**config.mk**
```make
export PLATFORM = asap7
export DESIGN_NAME = mdclcg_word_gen
export DESIGN_NICKNAME = d
export VERILOG_FILES = /design/src/rtl/mdclcg_pkg.sv /design/src/rtl/lcg_step.sv /design/src/rtl/mdclcg_word_gen.sv
export SDC_FILE = /design/constraint.sdc
export NUM_CORES = 2
export LEC_CHECK = 0
export BUFFER_PORTS_ARGS = -buffer_cell BUFx2_ASAP7_75t_R
export CAP_MARGIN = 20
export CORE_MARGIN = 1
export CORE_UTILIZATION = 40
export CORNER = TC
export DETAILED_ROUTE_END_ITERATION = 16
export PLACE_DENSITY = 0.59
export SYNTH_ARGS = -nofsm -noshare
export SYNTH_HDL_FRONTEND = slang
export SYNTH_SLANG_ARGS = --single-unit
export TNS_END_PERCENT = 30
```
**constraint.sdc**
```tcl
# times in ps, capacitances in fF
create_clock -name i_clk -period 1600 [get_ports i_clk]
set_clock_uncertainty 15 [all_clocks]
set_input_delay 320 -clock i_clk [delete_from_list [all_inputs] [get_ports i_clk]]
set_output_delay 320 -clock i_clk [all_outputs]
set_load 10 [all_outputs]
```
**src/rtl/mdclcg_pkg.sv**
```systemverilog
// Shared definitions for the dual-CLCG word generator: FSM encoding and default sizes.
package mdclcg_pkg;

   typedef enum logic [1:0] {
      StIdle = 2'd0,
      StRun  = 2'd1,
      StHold = 2'd2
   } state_t;

   localparam int unsigned DEF_WIDTH = 16;
   localparam int unsigned DEF_OUT_W = 8;
   localparam int unsigned DEF_CNT_W = 16;

endpackage

```
**src/rtl/lcg_step.sv**
```systemverilog
// One combinational LCG step: (a * s + b) mod 2^WIDTH.
module lcg_step #(
   parameter int unsigned WIDTH = 16
) (
   input  logic [WIDTH-1:0] i_a,
   input  logic [WIDTH-1:0] i_b,
   input  logic [WIDTH-1:0] i_s,
   output logic [WIDTH-1:0] o_s
);

   // Self-determined WIDTH-bit arithmetic keeps only the low bits of the product.
   assign o_s = i_a * i_s + i_b;

endmodule

```
**src/rtl/mdclcg_word_gen.sv**
```systemverilog
// Modified dual-CLCG generator: four coupled LCGs, bits kept when p <= q, packed into
// OUT_W-bit words on a valid/ready stream with a saturating discard counter.
module mdclcg_word_gen
   import mdclcg_pkg::*;
#(
   parameter int unsigned WIDTH = DEF_WIDTH,
   parameter int unsigned OUT_W = DEF_OUT_W,
   parameter int unsigned CNT_W = DEF_CNT_W
) (
   input  logic             i_clk,
   input  logic             i_rst_n,
   input  logic             i_start,
   input  logic             i_stop,
   input  logic [WIDTH-1:0] i_a1,
   input  logic [WIDTH-1:0] i_b1,
   input  logic [WIDTH-1:0] i_a2,
   input  logic [WIDTH-1:0] i_b2,
   input  logic [WIDTH-1:0] i_seed_x,
   input  logic [WIDTH-1:0] i_seed_y,
   input  logic [WIDTH-1:0] i_seed_p,
   input  logic [WIDTH-1:0] i_seed_q,
   output logic [OUT_W-1:0] o_out_data,
   output logic             o_out_valid,
   input  logic             i_out_ready,
   output logic             o_busy,
   output logic             o_cfg_ok,
   output logic [CNT_W-1:0] o_disc_cnt
);

   localparam int unsigned BC_W = $clog2(OUT_W + 1);
   localparam logic [BC_W-1:0] LAST_BIT = BC_W'(OUT_W - 1);

   state_t             r_state, w_state_d;
   logic [WIDTH-1:0]   r_a1, r_b1, r_a2, r_b2, w_a1_d, w_b1_d, w_a2_d, w_b2_d;
   logic [WIDTH-1:0]   r_x, r_y, r_p, r_q, w_x_d, w_y_d, w_p_d, w_q_d;
   logic [WIDTH-1:0]   w_x_nxt, w_y_nxt, w_p_nxt, w_q_nxt;
   logic [OUT_W-2:0]   r_shift, w_shift_d;
   logic [BC_W-1:0]    r_bitcnt, w_bitcnt_d;
   logic [OUT_W-1:0]   r_out_data, w_out_data_d, w_word;
   logic               r_out_valid, w_out_valid_d;
   logic               r_cfg_ok, w_cfg_ok_d;
   logic [CNT_W-1:0]   r_disc_cnt, w_disc_cnt_d;
   logic               w_b, w_c, w_advance, w_cfg_in;

   lcg_step #(.WIDTH(WIDTH)) u_lcg_x (.i_a(r_a1), .i_b(r_b1), .i_s(r_x), .o_s(w_x_nxt));
   lcg_step #(.WIDTH(WIDTH)) u_lcg_y (.i_a(r_a2), .i_b(r_b2), .i_s(r_y), .o_s(w_y_nxt));
   lcg_step #(.WIDTH(WIDTH)) u_lcg_p (.i_a(r_a1), .i_b(r_b1), .i_s(r_p), .o_s(w_p_nxt));
   lcg_step #(.WIDTH(WIDTH)) u_lcg_q (.i_a(r_a2), .i_b(r_b2), .i_s(r_q), .o_s(w_q_nxt));

   assign w_b      = (w_x_nxt > w_y_nxt);
   assign w_c      = (w_p_nxt > w_q_nxt);
   assign w_word   = {r_shift, w_b};
   assign w_cfg_in = (i_a1[1:0] == 2'b01) & i_b1[0] & (i_a2[1:0] == 2'b01) & i_b2[0];

   always_comb begin
      w_state_d     = r_state;
      w_a1_d        = r_a1;
      w_b1_d        = r_b1;
      w_a2_d        = r_a2;
      w_b2_d        = r_b2;
      w_x_d         = r_x;
      w_y_d         = r_y;
      w_p_d         = r_p;
      w_q_d         = r_q;
      w_shift_d     = r_shift;
      w_bitcnt_d    = r_bitcnt;
      w_out_data_d  = r_out_data;
      w_out_valid_d = r_out_valid;
      w_cfg_ok_d    = r_cfg_ok;
      w_disc_cnt_d  = r_disc_cnt;
      w_advance     = 1'b0;

      if (i_start) begin
         w_state_d     = StRun;
         w_a1_d        = i_a1;
         w_b1_d        = i_b1;
         w_a2_d        = i_a2;
         w_b2_d        = i_b2;
         w_x_d         = i_seed_x;
         w_y_d         = i_seed_y;
         w_p_d         = i_seed_p;
         w_q_d         = i_seed_q;
         w_shift_d     = '0;
         w_bitcnt_d    = '0;
         w_out_valid_d = 1'b0;
         w_cfg_ok_d    = w_cfg_in;
         w_disc_cnt_d  = '0;
      end else if (i_stop && (r_state != StIdle)) begin
         w_state_d     = StIdle;
         w_out_valid_d = 1'b0;
         w_shift_d     = '0;
         w_bitcnt_d    = '0;
      end else begin
         unique case (r_state)
            StIdle: ;
            StRun: begin
               // A stalled word freezes the generator immediately so it cannot be overwritten.
               if (r_out_valid && !i_out_ready) w_state_d = StHold;
               else                             w_advance = 1'b1;
            end
            StHold: begin
               if (i_out_ready) begin
                  w_out_valid_d = 1'b0;
                  w_state_d     = StRun;
               end
            end
            default: w_state_d = StIdle;
         endcase
      end

      if (w_advance) begin
         w_x_d         = w_x_nxt;
         w_y_d         = w_y_nxt;
         w_p_d         = w_p_nxt;
         w_q_d         = w_q_nxt;
         w_out_valid_d = 1'b0;
         if (!w_c) begin
            w_shift_d = w_word[OUT_W-2:0];
            if (r_bitcnt == LAST_BIT) begin
               w_out_data_d  = w_word;
               w_out_valid_d = 1'b1;
               w_bitcnt_d    = '0;
            end else begin
               w_bitcnt_d = r_bitcnt + 1'b1;
            end
         end else if (r_disc_cnt != '1) begin
            w_disc_cnt_d = r_disc_cnt + 1'b1;
         end
      end
   end

   always_ff @(posedge i_clk or negedge i_rst_n) begin
      if (!i_rst_n) begin
         r_state     <= StIdle;
         r_a1        <= '0;
         r_b1        <= '0;
         r_a2        <= '0;
         r_b2        <= '0;
         r_x         <= '0;
         r_y         <= '0;
         r_p         <= '0;
         r_q         <= '0;
         r_shift     <= '0;
         r_bitcnt    <= '0;
         r_out_data  <= '0;
         r_out_valid <= 1'b0;
         r_cfg_ok    <= 1'b0;
         r_disc_cnt  <= '0;
      end else begin
         r_state     <= w_state_d;
         r_a1        <= w_a1_d;
         r_b1        <= w_b1_d;
         r_a2        <= w_a2_d;
         r_b2        <= w_b2_d;
         r_x         <= w_x_d;
         r_y         <= w_y_d;
         r_p         <= w_p_d;
         r_q         <= w_q_d;
         r_shift     <= w_shift_d;
         r_bitcnt    <= w_bitcnt_d;
         r_out_data  <= w_out_data_d;
         r_out_valid <= w_out_valid_d;
         r_cfg_ok    <= w_cfg_ok_d;
         r_disc_cnt  <= w_disc_cnt_d;
      end
   end

   assign o_out_data  = r_out_data;
   assign o_out_valid = r_out_valid;
   assign o_busy      = (r_state != StIdle);
   assign o_cfg_ok    = r_cfg_ok;
   assign o_disc_cnt  = r_disc_cnt;

endmodule

```
==> results.md <==
* Status: finished clean
* Setup Fix Bufs, Post-CTS at 0
* Via/cell ratio at between 7 and 8
* First-pass GRT wire length at approximately 14,000 µm
* Die height at about 33 µm
* Post-layout minimum cycle time at 1279 ps
* Overall routing resource usage at slightly above 10%
* Die ar. at between 0.001 and 0.0015 mm²
* Hold buffers post-CTS at 0
* CP Class: flop to flop
* Clock sink count at roughly 170
* Die X at 32.80 µm
* Antenna Cells at 0
* Final Core Density at about 43%
* Initial drt markers at 660
* Endpoints failing setup at 0
* RePlAce Congestion at about 0.59
* Starting density of the core at between 40% and 50%
* # IOs at 160
* Vias in the first global route at between 20,000 and 25,000
* Sequential-to-total area share from yosys stat at roughly 17%
* Routed vias at roughly 26,000
* Startpoint Class: flop
* Nets at approximately 3,700
* RSZ-0062 raised after global routing: no
* Average routed wire per standard cell at ~2.5 µm
* M4 WL at between 800 and 900 µm
* Fraction of layout cells with a size suffix above 1 at 34.25%
* Port bufs at roughly 160
* Placed insts at roughly 3,500
* Max Fclk at about 780 MHz
* Total CTS buffers at 17
* Syn avg cell area at ~0.13 µm²
* CTS tree: done
* CP max FO at 17
* DP Wirelength at approximately 7000 µm
* Synthesis-to-finish area growth at 5.918%
* Gr ovfl total at 0
* Largest net degree at the start of global routing at between 100 and 150
* Fin Setup TNS at 0 ps
* Clk Latency, worst-skew pair at around 87 ps
* Clock Pin Slew Worst Setup and Hold Paths at roughly 15 ps
* Final cycle utilization of the critical path at about four fifths
* Hold Fails Final Rpt at 0
* CP arrival at 1327 ps
* H-tree depth at 4
* Yosys reg bits at around 170
* Fin. max-slew vios at 0
* Mapped Cells at 3,035
* Area of the mapped netlist at about 380 µm²
* Core area at about 940 µm²
* Multi-input logic area at about 280 µm²
* Least-Margin Pin Slew at approximately 240 ps
* Slew HR at between 20% and 30%
* CP required at 1648 ps
* Clk buf depth at 2
* Cell variety after synth at 51
* Maxcap violations at 0
* Fillers at ~4,900
* Post-CTS sizing at 0
* Routed Antenna Nets at 0
* Worst hold path class: flop to flop
* First-pass detailed-route iteration total at 4
* Drt total wl at 8857 µm
* Core Rows at ~110
* Drt drc at 0
* M3 wire len at between 4000 and 5000 µm
* M2 Routed Length at 3577 µm
* Post-synth top flop: DFFASRHQNx1
* Final Non-Filler Cells at between 3,000 and 4,000
* Asr flop ratio synth at 100.0%
* Root buffer cell: BUFx8
* Yosys warns at 1
* Sequential Area at between 60 and 70 µm²
* Critical path endpoint category: flop
## sequential cells by signal, indices dropped and copies added, names as in the netlist, 2 cells and up
register,count
r_b1,16
r_p,16
r_y,16
r_q,16
r_state,2
r_x,16
r_a2,16
r_shift,7
r_b2,16
r_bitcnt,4
o_out_data,8
r_a1,16
o_disc_cnt,16
## final cells by class
class	instances	share of cell area, %
tie cells	167	1.818
inverters	423	4.604
clock buffers	19	1.422
flip-flops and latches	167	15.75
well taps	283	2.053
multi-input cells	2254	70.33
clock inverters	13	0.5406
repair buffers	183	3.479
## placed cells by master, fill, tap and decap left out, types with 70 or more instances in the layout
cell / count
NOR2x1: 501
INVx1: 423
FAx1: 355
XNOR2x2: 255
OR2x2: 186
DFFASRHQNx1: 167
TIEHIx1: 167
BUFx2: 157
NAND2x1: 110
XOR2x2: 108
AO21x1: 107
OA21x2: 87
AND2x2: 83
MAJx2: 73
OR3x1: 70
## per-stage QoR
step | hold WS [ps] | setup WS, ps | cell area [µm²]
final | 42.44 | 321.0 | 401.9
after global routing | 44.30 | 270.9 | 401.9
after CTS | 42.62 | 330.4 | 401.9
after detailed placement | 42.87 | 327.7 | 394.0
after global placement | 42.43 | 343.0 | 394.0
after floorplan | 40.37 | 446.6 | 386.7
## Yosys cell counts, types with 6 or more instances
library cell	number	area, µm²
OR4x1	26	2.654
NOR2x1	501	43.83
AOI22x1	6	0.8748
OAI22x1	12	1.750
OR2x2	186	16.27
AND4x1	6	0.6124
XNOR2x2	255	40.90
INVx1	423	18.50
MAJx2	73	9.579
XOR2x2	108	17.32
OA31x2	6	1.312
OAI21x1	35	4.082
AO21x1	107	9.360
OR5x1	11	1.283
NOR3x1	9	1.443
OR3x1	70	6.124
FAx1	355	72.46
DFFASRHQNx1	167	63.31
AND2x2	83	7.261
NAND2x1	110	9.623
AOI21x1	37	4.316
AO221x1	28	4.082
BUFx6f	10	1.458
BUFx2	172	12.54
AND3x1	23	2.012
OA211x2	63	7.348
OA21x2	87	8.879
## per-layer routing
metal	GRT usage [%]	vias to the layer above	share of wire (%)
M2	25.60	15240	40
M4	2.145	133	9.2
M3	19.80	1431	49
M6	0	0	0
M7	0	-	0
M5	1.612	0	1.7
M1	-	8879	-
## critical path, stage by stage, from the launching register on
cell	delay, ps
DFFASRHQNx1	134
NOR2x1	42
FAx1	60
INVx1	21
FAx1	72
OR3x1	57
FAx1	68
XOR2x2	46
FAx1	140
AND2x2	52
AO31x2	20
AO221x1	30
OA222x2	39
OR4x1	37
OA21x2	24
XOR2x2	31
OR3x1	29
OR4x1	45
OA221x2	38
OR3x1	79
BUFx3	63
OR2x2	34
OR4x1	45
OAI21x1	10
## path summary, 6_finish.rpt
kind	from	end	slack, ps	depth (start not counted)
max	r_p[1]	o_disc_cnt[15]	321	23
max reg2reg	r_p[1]	o_disc_cnt[15]	321	23
max in group asynchronous	i_rst_n	r_q[6]	1139	2
min reg2reg	r_shift[2]	r_shift[3]	42	1
min in group asynchronous	i_rst_n	r_y[13]	245	1
min	r_shift[2]	r_shift[3]	42	1
## cell families after synthesis
group / share of synthesized area [%]
simple gates: 24.55
buf+inv: 8.811
fa+ha+maj: 21.62
compound gates: 12.65
xor+xnor: 15.67
flops: 16.69
other cells: 0.01153
Power is not shown: default switching activity piles up to over one toggle a cycle in this logic, so the estimate is an artifact.
